==> config.mk <==
export PLATFORM = asap7
export DESIGN_NAME = fft4_seq
export DESIGN_NICKNAME = d
export VERILOG_FILES = /design/src/rtl/fft4_seq.sv
export SDC_FILE = /design/constraint.sdc
export NUM_CORES = 1
export LEC_CHECK = 0
export BUFFER_PORTS_ARGS = -buffer_cell BUFx2_ASAP7_75t_R
export CAP_MARGIN = 5
export CORE_MARGIN = 0.75
export CORE_UTILIZATION = 50
export CORNER = WC
export CTS_CLUSTER_SIZE = 10
export DETAILED_ROUTE_END_ITERATION = 16
export HOLD_SLACK_MARGIN = 2.0
export PLACE_DENSITY = 0.77
export SLEW_MARGIN = 20
export SYNTH_ARGS = -nofsm -noshare
export SYNTH_HDL_FRONTEND = slang
export SYNTH_SLANG_ARGS = --single-unit
==> constraint.sdc <==
# times in ps, capacitances in fF
create_clock -name clk -period 2780 [get_ports clk]
set_input_delay 417 -clock clk [delete_from_list [all_inputs] [get_ports clk]]
set_output_delay 417 -clock clk [all_outputs]
set_load 2 [all_outputs]
==> src/rtl/fft4_seq.sv <==
// Sequential 4-point radix-2 DIF FFT: load 4 samples, 6-cycle butterfly pass, unload 4 results.
// Optional build macro FFT4_NATURAL_ORDER_EN unloads in natural order X0,X1,X2,X3 instead of bit-reversed.
module fft4_seq (
    input  logic       clk,
    input  logic       rst,
    input  logic       in_valid,
    output logic       in_ready,
    input  logic [7:0] in_re,
    input  logic [7:0] in_im,
    output logic       out_valid,
    input  logic       out_ready,
    output logic [9:0] out_re,
    output logic [9:0] out_im,
    output logic [2:0] cnt0_out,
    input  logic [7:0] tw_re,
    input  logic [7:0] tw_im,
    output logic       busy
);

    typedef enum logic [1:0] {
        ST_LOAD   = 2'd0,
        ST_CALC   = 2'd1,
        ST_UNLOAD = 2'd2
    } state_t;

    state_t     r_state;
    logic [9:0] r_mem_re [0:3];
    logic [9:0] r_mem_im [0:3];
    logic [1:0] r_ld_cnt;
    logic [1:0] r_rd_cnt;

    logic       w_bf_en;
    logic [1:0] w_idx_a;
    logic [1:0] w_idx_b;
    logic [9:0] w_sum_re;
    logic [9:0] w_sum_im;
    logic [9:0] w_diff_re;
    logic [9:0] w_diff_im;
    logic [9:0] w_tw_re_x;
    logic [9:0] w_tw_im_x;
    logic [9:0] w_mul_re;
    logic [9:0] w_mul_im;
    logic [1:0] w_next_rd;

    // Memory entry presented at output slot n of a frame.
    function automatic logic [1:0] rd_entry(input logic [1:0] n);
`ifdef FFT4_NATURAL_ORDER_EN
        return {n[0], n[1]};
`else
        return n;
`endif
    endfunction

    // Butterfly pair selection for the current CALC step.
    always_comb begin
        w_bf_en = 1'b0;
        w_idx_a = 2'd0;
        w_idx_b = 2'd0;
        if (r_state == ST_CALC) begin
            case (cnt0_out)
                3'd2: begin w_bf_en = 1'b1; w_idx_a = 2'd0; w_idx_b = 2'd2; end
                3'd3: begin w_bf_en = 1'b1; w_idx_a = 2'd1; w_idx_b = 2'd3; end
                3'd4: begin w_bf_en = 1'b1; w_idx_a = 2'd0; w_idx_b = 2'd1; end
                3'd5: begin w_bf_en = 1'b1; w_idx_a = 2'd2; w_idx_b = 2'd3; end
                default: begin w_bf_en = 1'b0; w_idx_a = 2'd0; w_idx_b = 2'd0; end
            endcase
        end else begin
            w_bf_en = 1'b0;
        end
    end

    // Butterfly datapath; only the low 10 bits of each product are kept, and those depend
    // only on the low 10 bits of the operands, so 10-bit wrapping arithmetic is exact here.
    always_comb begin
        w_sum_re  = r_mem_re[w_idx_a] + r_mem_re[w_idx_b];
        w_sum_im  = r_mem_im[w_idx_a] + r_mem_im[w_idx_b];
        w_diff_re = r_mem_re[w_idx_a] - r_mem_re[w_idx_b];
        w_diff_im = r_mem_im[w_idx_a] - r_mem_im[w_idx_b];
        w_tw_re_x = {{2{tw_re[7]}}, tw_re};
        w_tw_im_x = {{2{tw_im[7]}}, tw_im};
        w_mul_re  = (w_diff_re * w_tw_re_x) - (w_diff_im * w_tw_im_x);
        w_mul_im  = (w_diff_re * w_tw_im_x) + (w_diff_im * w_tw_re_x);
        w_next_rd = r_rd_cnt + 2'd1;
    end

    // Control FSM, sample memory and registered outputs.
    always_ff @(posedge clk) begin
        if (rst) begin
            r_state   <= ST_LOAD;
            r_ld_cnt  <= 2'd0;
            r_rd_cnt  <= 2'd0;
            in_ready  <= 1'b1;
            out_valid <= 1'b0;
            out_re    <= 10'd0;
            out_im    <= 10'd0;
            cnt0_out  <= 3'd7;
            busy      <= 1'b0;
            for (int i = 0; i < 4; i++) begin
                r_mem_re[i] <= 10'd0;
                r_mem_im[i] <= 10'd0;
            end
        end else begin
            case (r_state)
                ST_LOAD: begin
                    if (in_valid) begin
                        r_mem_re[r_ld_cnt] <= {{2{in_re[7]}}, in_re};
                        r_mem_im[r_ld_cnt] <= {{2{in_im[7]}}, in_im};
                        if (r_ld_cnt == 2'd3) begin
                            r_state  <= ST_CALC;
                            r_ld_cnt <= 2'd0;
                            in_ready <= 1'b0;
                            cnt0_out <= 3'd0;
                            busy     <= 1'b1;
                        end else begin
                            r_ld_cnt <= r_ld_cnt + 2'd1;
                        end
                    end
                end
                ST_CALC: begin
                    if (w_bf_en) begin
                        r_mem_re[w_idx_a] <= w_sum_re;
                        r_mem_im[w_idx_a] <= w_sum_im;
                        r_mem_re[w_idx_b] <= w_mul_re;
                        r_mem_im[w_idx_b] <= w_mul_im;
                    end
                    if (cnt0_out == 3'd5) begin
                        // The first output entry is final after step 4, so it can be read now.
                        r_state   <= ST_UNLOAD;
                        r_rd_cnt  <= 2'd0;
                        cnt0_out  <= 3'd7;
                        out_valid <= 1'b1;
                        out_re    <= r_mem_re[rd_entry(2'd0)];
                        out_im    <= r_mem_im[rd_entry(2'd0)];
                    end else begin
                        cnt0_out <= cnt0_out + 3'd1;
                    end
                end
                ST_UNLOAD: begin
                    if (out_ready) begin
                        if (r_rd_cnt == 2'd3) begin
                            r_state   <= ST_LOAD;
                            r_rd_cnt  <= 2'd0;
                            out_valid <= 1'b0;
                            in_ready  <= 1'b1;
                            busy      <= 1'b0;
                        end else begin
                            r_rd_cnt <= w_next_rd;
                            out_re   <= r_mem_re[rd_entry(w_next_rd)];
                            out_im   <= r_mem_im[rd_entry(w_next_rd)];
                        end
                    end
                end
                default: begin
                    r_state   <= ST_LOAD;
                    r_ld_cnt  <= 2'd0;
                    r_rd_cnt  <= 2'd0;
                    in_ready  <= 1'b1;
                    out_valid <= 1'b0;
                    cnt0_out  <= 3'd7;
                    busy      <= 1'b0;
                end
            endcase
        end
    end

endmodule
# After elaboration in Yosys (flattened, before gate mapping)
# Memory sizes are Yosys's and may differ from the RTL's.
# Index checks and enable logic that the tools add are counted.
# op_classes
eq_ne,14
muxes,71
n_mul,4
reduce_logical,18
bitwise_logic,4
add_sub_neg,9
# op_table
operator,count
10-bit two-way mux,12
10-bit OR reduction,6
10-bit by 8-bit multiplier with 10-bit output,4
10-bit case mux with 2 select lines,2
2-bit two-way mux,18
10-bit adder,3
10-bit subtractor,3
1-bit two-way mux,27
2-bit case mux with 3 select lines,3
"2-bit inequality test, second input constant",5
5-bit AND reduction,2
3-bit two-way mux,3
1-bit case mux with 3 select lines,3
3-bit case mux with 3 select lines,1
2-bit case mux with 2 select lines,2
4-bit AND reduction,2
"2-bit equality test, second input constant",3
"3-bit by 2-bit equality test with 1-bit output, second input constant",2
"3-bit equality test, second input constant",2
3-bit AND reduction,2
"2-bit by 1-bit adder with 2-bit output, second input constant",2
1-bit NOT,4
2-bit OR reduction,2
4-bit OR reduction,1
6 further kinds,6
# word_totals
ramBits,80
regBits,32
inputBits,36
wordCells,131
mem_count,2
# mem_list
memory,depth,word_bits,read_ports,rd_ports_with_merged_regs,write_ports,line_no,source
r_mem_im,4,10,4,0,4,28,logic [9:0] r_mem_im [0:3];
r_mem_re,4,10,4,0,4,27,logic [9:0] r_mem_re [0:3];

# Depth between registers and ports, before layout
# Gate-level depths: netlist of run 1.
# depth
ltp_word,10
mapped_depth,44
ltp_nobuf,40

# Worst setup path after synthesis of run 1
# No wires, ideal clock.
# synth_path
kind,reg2reg
from,reg cnt0_out[2]
to,mem r_mem_im[2][9]
path_buffers,4
t_required_ps,2750.6
slack_ps,725.3
stages_incl_launch_ff,42
arrival_ps,2025.2
synth_period_minus_slack_ps,2054.7
setup_ps,29.4
path_cell_list,DFFHQNx1 BUFx2 AND3x1 OA21x2 BUFx2 BUFx2 AND2x2 AO21x1 AO222x2 INVx1 FAx1 MAJx2 AO21x1 INVx1 FAx1 BUFx2 AND2x2 FAx1 [6 not listed] INVx1 FAx1 INVx1 FAx1 INVx1 FAx1 MAJx2 MAJx2 XNOR2x2 XNOR2x2 XNOR2x2 XNOR2x1 XNOR2x1 XNOR2x1 XNOR2x2 XNOR2x1 XNOR2x1 AO221x2
# synth_lines
element,line_no,source
start: declaration,14,"output logic [2:0] cnt0_out,"
start signal: assignment,135,cnt0_out <= cnt0_out + 3'd1;
end: declaration,28,

==> results of run 1 <==
-- cell usage in the layout (no fill, tap or decap), drive strengths merged, types with 37 or more instances in the layout --
master and n:
INV 258, AND2 176, XNOR2 142, FA 136, NAND2 130, DFFHQN 112, BUF 107, AO21 71
OA21 54, OA211 48, AO22 48, AO32 47, AND3 40, MAJ 39, NOR2 38, XOR2 37
-- cell type report --
cell class	count	area share
clock inverters	2	0.000833
repair buffers	93	0.0346
multi-input cells	1217	0.721
clock buffers	14	0.0133
inverters	256	0.0541
well taps	150	0.0208
flip-flops and latches	112	0.155
-- synthesized netlist by cell type, types with 2 or more instances --
cell      instances
AND2x2          171
AND2x4            5
AND3x1           39
AND4x1           18
AND5x1            6
AO21x1           71
AO221x1          19
AO221x2           2
AO222x2           7
AO22x1           48
AO32x1           46
AOI211x1         10
AOI21x1          17
AOI22x1           5
BUFx2           141
BUFx3             8
BUFx6f            4
DFFHQNx1        112
FAx1            136
INVx1           252
INVx2             2
MAJx2            39
NAND2x1         128
NAND2x2           2
NOR2x1           37
OA211x2          48
OA21x2           54
OA222x2           6
OA22x2           11
OAI21x1          33
OAI22x1          27
OR2x2             7
OR3x1            35
OR4x1             5
XNOR2x1          21
XNOR2x2         121
XOR2x2           36
-- through the flow --
stage | util | instances | hold WS (ps)
2_1_floorplan | - | 1739 | 78.8
3_3_place_gp | 0.500 | 1818 | 82.5
3_5_place_dp | 0.502 | 1824 | 83.2
4_1_cts | 0.509 | 1840 | 82.9
5_1_grt | 0.510 | 1844 | 86.9
6_report | 0.510 | 1844 | 84.1
-- critical path, delay by kind of cell, from the launching register on --
kind                     cells  cell delay (ps)
AND/OR/NAND/NOR              3              148
buffers and inverters        6              278
adder cells (fa/ha/maj)     14              912
XOR/XNOR                    13              577
AO/OA/AOI/OAI                4              217
flip-flops                   1              188
-- per-layer routing --
| metal | vias to the layer above | part of all wire |
|---|---|---|
| M7 | - | 0 |
| M6 | 2 | 0.0019 |
| M5 | 10 | 0.040 |
| M4 | 215 | 0.16 |
| M3 | 1657 | 0.50 |
| M2 | 8555 | 0.30 |
| M1 | 5323 | - |
-- cells by family (layout without fill, tap and decap cells) --
kind of cell,Yosys count,after routing
buf+inv,410,365
compound gates,406,406
xor+xnor,179,179
simple gates,457,457
fa+ha+maj,175,175
flops,112,112
-- worst max path at each step --
stage | to | slack (ps)
3_3_place_gp | r_mem_re[3][9] | 460
3_5_place_dp | r_mem_re[3][9] | 450
4_1_cts | r_mem_re[3][9] | 440
6_report | r_mem_re[3][9] | 430
5_1_grt | r_mem_re[3][9] | 335
2_1_floorplan | r_mem_im[2][9] | 725
-- where the power goes --
part | internal [mW] | switching, mW | leakage, nW
Combinational | 0.206 | 0.194 | 2330
Sequential | 0.0393 | 0.00185 | 295
Clock | 0.0167 | 0.0132 | 59.2
Total | 0.262 | 0.209 | 2680
-- state kept, by name (all words and copies together), names as in the netlist, 2 cells and up --
register,cells
r_mem_im,40
r_mem_re,40
out_im,10
out_re,10
cnt0_out,3
r_ld_cnt,2
r_rd_cnt,2
r_state,2
==> results.md, run 1 <==
- Outcome: finished clean
- Max-cap violations: 0
- Congestion Overflow GR: 0
- Hpwl dp: 3930 microns
- Unrepaired setup endpoints after global routing: false
- M4 wire len: 855 microns
- M2 wire length: 1570 microns
- Site Rows: 75
- Max IR drop VDD: 2.41 mV
- Largest area contributor in the netlist: DFFHQNx1
- Synth Area per Inst: 0.119 sq um
- Sequential area share after synthesis: 0.158
- Ports: 62
- Hold endpoint: r_mem_re[3][7]
- R2r startpoint: r_state[0]
- Slew Limit Fails: 0
- Post-Synthesis Cells: 1739
- Max transition margin: 0.236
- Final setup vio count: 0
- Post-synth ARST share: 0
- Total GRT Usage: 0.130
- Element type at the critical path end: register
- DRC Markers: 0
- FMAX: 426 MHz
- # Post-CTS Setup Buffers: 0
- Worst Hold Path Cells: 1
- Clk slew on worst S/H paths: 47 ps
- Largest net degree at the start of global routing: 44
- Synth area leaders: DFFHQNx1 (16%), FAx1 (13%), XNOR2x2 (9.4%)
- CP startpoint: r_state[0]
- Arrival @ worst endpoint: 2432 ps
- Worst-margin pin slew: 244 ps
- Design area: 210 sq um
- Req. time, crit path: 2862 ps
- Later-pin clock latency in the skew report: 104 ps
- Num Clock Sinks: 112
- Xor and xnor area share after synthesis: 0.140
- Simple-gate area share of the yosys netlist: 0.198
- Most used routing layer: M2
- CP max-delay cell: DFFHQNx1
- Vias post-DR: 15762
- ANT nets after route: 0
- Die width: 21.9 microns
- Critical Path Most Common Cell: FAx1
- Storage element area: 32.7 sq um
- Area share of the largest cell type after synthesis: 0.158
- Vias per cell: 8.55
- CP peak stage delay: 188 ps
- Number of global-route vias before repair: 14136
- Htree depth: 3
- Placement Cell Area: 207 sq um
- Adder-cell share of the synthesized area: 0.159
- Hold Startpoint: r_mem_re[3][7]
- Setup_tns: 0 ps
- Drt total wl: 5260 microns
- Net Count, Synth: 1911
- Mapped cell area: 207 sq um
- Clock skew: 9.62 ps
- Pwr Total: 0.473 mW
- M2 Track Usage GR: 0.287
- Share of cells above drive strength 1: 0.370
- M4 Use GR: 0.0399
- Period minus WS final: 2350 ps
- First DRT Iteration DRCs: 388
- Placeable Area: 412 sq um
- R2R depth: 40
- Hold Buf Count CTS: 0
- Compound-Gate Fraction of Synth Area: 0.234
- Setup WS post-layout: 430 ps
- GPL Wtd Cong: 0.609
- Layout area overhead: 1.34%
- Initial Utilization: 0.503
- Largest family of logic cells by synthesized area: compound AO/OA/AOI/OAI gates
- Crit Path Category: reg2reg
- Clock tree from TritonCTS: done
- TritonRoute pass-1 iters: 4
- Resized cells post-CTS: 0
- Root buf cell: BUFx4
- Area of the multi-input gates: 152 sq um
- Pwr dens: 2250 nW/um^2
- Longest Clk Path Bufs: 2
- DR WL M3: 2610 microns
- FF+latch count, synth: 112
- Die area: 478 sq um
- Die extent in y: 21.9 microns
- Ant diodes: 0
- Worst R2R Setup Slack: 430 ps
- Pre-CTS setup slack: 450 ps
- Ys Warns: 1
- Hold Vio Cnt, Final: 0
- Fin nets: 1861
- DR WL/cell: 2.85 microns
- Critical path peak fanout: 21
- Yosys cell types: 47
- Period utilization: 0.845
- Main flop type after synthesis: DFFHQNx1
- Hold Crit Class: reg2reg
- Startpoint Class: register
- CTS buffer count: 9
- First-pass GRT wire length: 7850 microns
- # fillers: 2003
- M3 GRT Util: 0.275
- R2r endpoint: r_mem_re[3][9]
- Count of buffers from port buffering: 61
- Leak: 2680 nW
Note: power is estimated with default switching activity, not from simulation.
==> inputs of run 2 (changes only) <==
--- a/config.mk
+++ b/config.mk
@@ -5,6 +5,7 @@
 export SDC_FILE = /design/constraint.sdc
 export NUM_CORES = 1
 export LEC_CHECK = 0
+export ABC_AREA = 1
 export BUFFER_PORTS_ARGS = -buffer_cell BUFx2_ASAP7_75t_R
 export CAP_MARGIN = 5
 export CORE_MARGIN = 0.75
==> constraint.sdc (replaced) <==
# times in ps, capacitances in fF
create_clock -name clk -period 2290 [get_ports clk]
set_input_delay 343.5 -clock clk [delete_from_list [all_inputs] [get_ports clk]]
set_output_delay 343.5 -clock clk [all_outputs]
set_load 2 [all_outputs]
==> results.md, run 2 <==
- ANT nets after route: 0
- Sequential area share after synthesis: 0.144
- Storage element area: 32.7 sq um
- CP delay by family, top: adder cells
- Ys Warns: 1
- Count of buffers from port buffering: 61
- R2R depth: 41
- Req. time, crit path: 2371 ps
- Pwr dens: 3110 nW/um^2
- Vias post-DR: 17469
- Yosys cell types: 42
- Most common cell in the netlist: INVx1
- Final Util: 0.514
- Hold Vio Cnt, Final: 0
- Hpwl dp: 4570 microns
- Design area: 230 sq um
- CP max-delay cell: DFFHQNx1
- Layout area overhead: 1.57%
- Startpoint Class: register
- Leak: 2930 nW
- Longest Clk Path Bufs: 2
- Largest area contributor in the netlist: DFFHQNx1
- Largest net degree at the start of global routing: 32
- Later-pin clock latency in the skew report: 106 ps
- Period minus WS final: 2164 ps
- Slew Limit Fails: 0
- GPL Wtd Cong: 0.646
- Max-cap violations: 0
- First DRT Iteration DRCs: 462
- Worst Hold Path Cells: 2
- Clk slew on worst S/H paths: 49 ps
- Ant diodes: 0
- Synth Area per Inst: 0.112 sq um
- Hold Buf Count CTS: 0
- Most frequent cells in the layout: INVx1 (382), NAND2x1 (196), NOR2x1 (174)
- # fillers: 2284
- Num Clock Sinks: 112
- Die area: 518 sq um
- Placeable Area: 447 sq um
- TritonRoute pass-1 iters: 6
- Outcome: finished clean
- Die width: 22.8 microns
- Number of global-route vias before repair: 15949
- FMAX: 462 MHz
- Worst R2R Setup Slack: 126 ps
- Drt total wl: 5820 microns
- Site Rows: 78
- Worst-margin pin slew: 243 ps
- Hold Startpoint: out_im[9]
- Main flop type after synthesis: DFFHQNx1
- Initial Utilization: 0.506
- Hold Crit Class: reg2reg
- CTS buffer count: 9
- R2r endpoint: r_mem_re[3][9]
- Element type at the critical path end: register
- Placement Cell Area: 227 sq um
- DR WL/cell: 2.71 microns
- Unrepaired setup endpoints after global routing: false
- Area share of the largest cell type after synthesis: 0.144
- Fin nets: 2155
- Clock tree from TritonCTS: done
- Mapped cell area: 226 sq um
- CP peak stage delay: 161 ps
- Post-synth top cells: INVx1 (383), NAND2x1 (196), NOR2x1 (175)
- Clock skew: 8.97 ps
- First-pass GRT wire length: 8720 microns
- Most common cell after layout, fill and taps aside: INVx1
- Vias per cell: 8.15
- Total GRT Usage: 0.136
- DRC Markers: 0
- Synth area leaders: DFFHQNx1 (14%), FAx1 (12%), XOR2x2 (7.9%)
- Post-synth ARST share: 0
- Die extent in y: 22.8 microns
- Area of the multi-input gates: 165 sq um
- Share of cells above drive strength 1: 0.233
- Largest regs: r_mem_im x40, r_mem_re x40
- Ports: 62
- R2r startpoint: cnt0_out[1]
- Net Count, Synth: 2183
- Final setup vio count: 0
- Crit Path Category: reg2reg
- Max transition margin: 0.239
- Congestion Overflow GR: 0
- Setup_tns: 0 ps
- FF+latch count, synth: 112
- Hold endpoint: out_im[9]
- Critical path peak fanout: 18
- Root buf cell: BUFx4
- CP Buf/Inv Count: 10
- Htree depth: 3
- Post-Synthesis Cells: 2011
- Arrival @ worst endpoint: 2244 ps
- Period utilization: 0.945
- Max IR drop VDD: 3.96 mV
## run 2: logic make-up (layout without fill, tap and decap cells)
logic type	after synthesis	count (layout)	share of synthesized area
AO/OA/AOI/OAI	490	490	0.254
XOR/XNOR	150	150	0.107
adder cells (fa/ha/maj)	137	137	0.123
buffers and inverters	531	508	0.126
flip-flops	112	112	0.144
AND/OR/NAND/NOR	591	591	0.246
## run 2: stage by stage
step	total power [mW]	hold slack, ps	std cells	setup WS [ps]
final	0.714	98.4	2144	126
after global routing	0.747	104	2144	41.0
after CTS	0.715	98.9	2139	48.7
after detailed placement	0.684	98.6	2123	61.4
after global placement	0.676	97.4	2119	94.4
after floorplan	0.610	90.1	2011	304
## run 2: report_power, final
part	leakage, nW	internal, mW	switching (mW)	total, mW
logic	2580	0.267	0.344	0.614
registers	293	0.0596	0.00735	0.0672
clock network	49.4	0.0172	0.0156	0.0328
total	2930	0.344	0.367	0.714
## run 2: tightest hold or removal path, stage by stage, from the launching register on
cell      delay [ps]
DFFHQNx1          83
AO21x1            32
AOI21x1           12
## run 2: per-layer routing
layer | wire length (microns) | GRT usage | vias up
M7 | 1 | 0 | -
M6 | 8 | 0 | 2
M5 | 201 | 0.0321 | 14
M4 | 1020 | 0.0474 | 211
M3 | 2830 | 0.278 | 1708
M2 | 1750 | 0.305 | 9467
M1 | - | - | 6067
## run 2: worst max path at each step
| stage | from | end | cells after the start |
|---|---|---|---|
| finish | cnt0_out[1] | r_mem_re[3][9] | 41 |
| global placement | r_state[1] | r_mem_re[1][9] | 41 |
| CTS | r_state[1] | r_mem_re[3][9] | 41 |
| detailed placement | r_state[1] | r_mem_re[3][9] | 41 |
| floorplan | r_state[1] | r_mem_re[3][9] | 43 |
| global route | cnt0_out[1] | r_mem_re[1][9] | 41 |
## run 2: what timing repair did
action | CTS | global route
setup endpoints to repair | 0 | 3
resized for setup | 0 | 3
setup buffers | 0 | 5
## run 2: layout make-up
class | count | share of cell area
repair buffers | 99 | 0.0320
flip-flops and latches | 112 | 0.142
inverters | 393 | 0.0761
clock inverters | 1 | 0.000318
multi-input cells | 1368 | 0.719
well taps | 156 | 0.0198
clock buffers | 15 | 0.0108
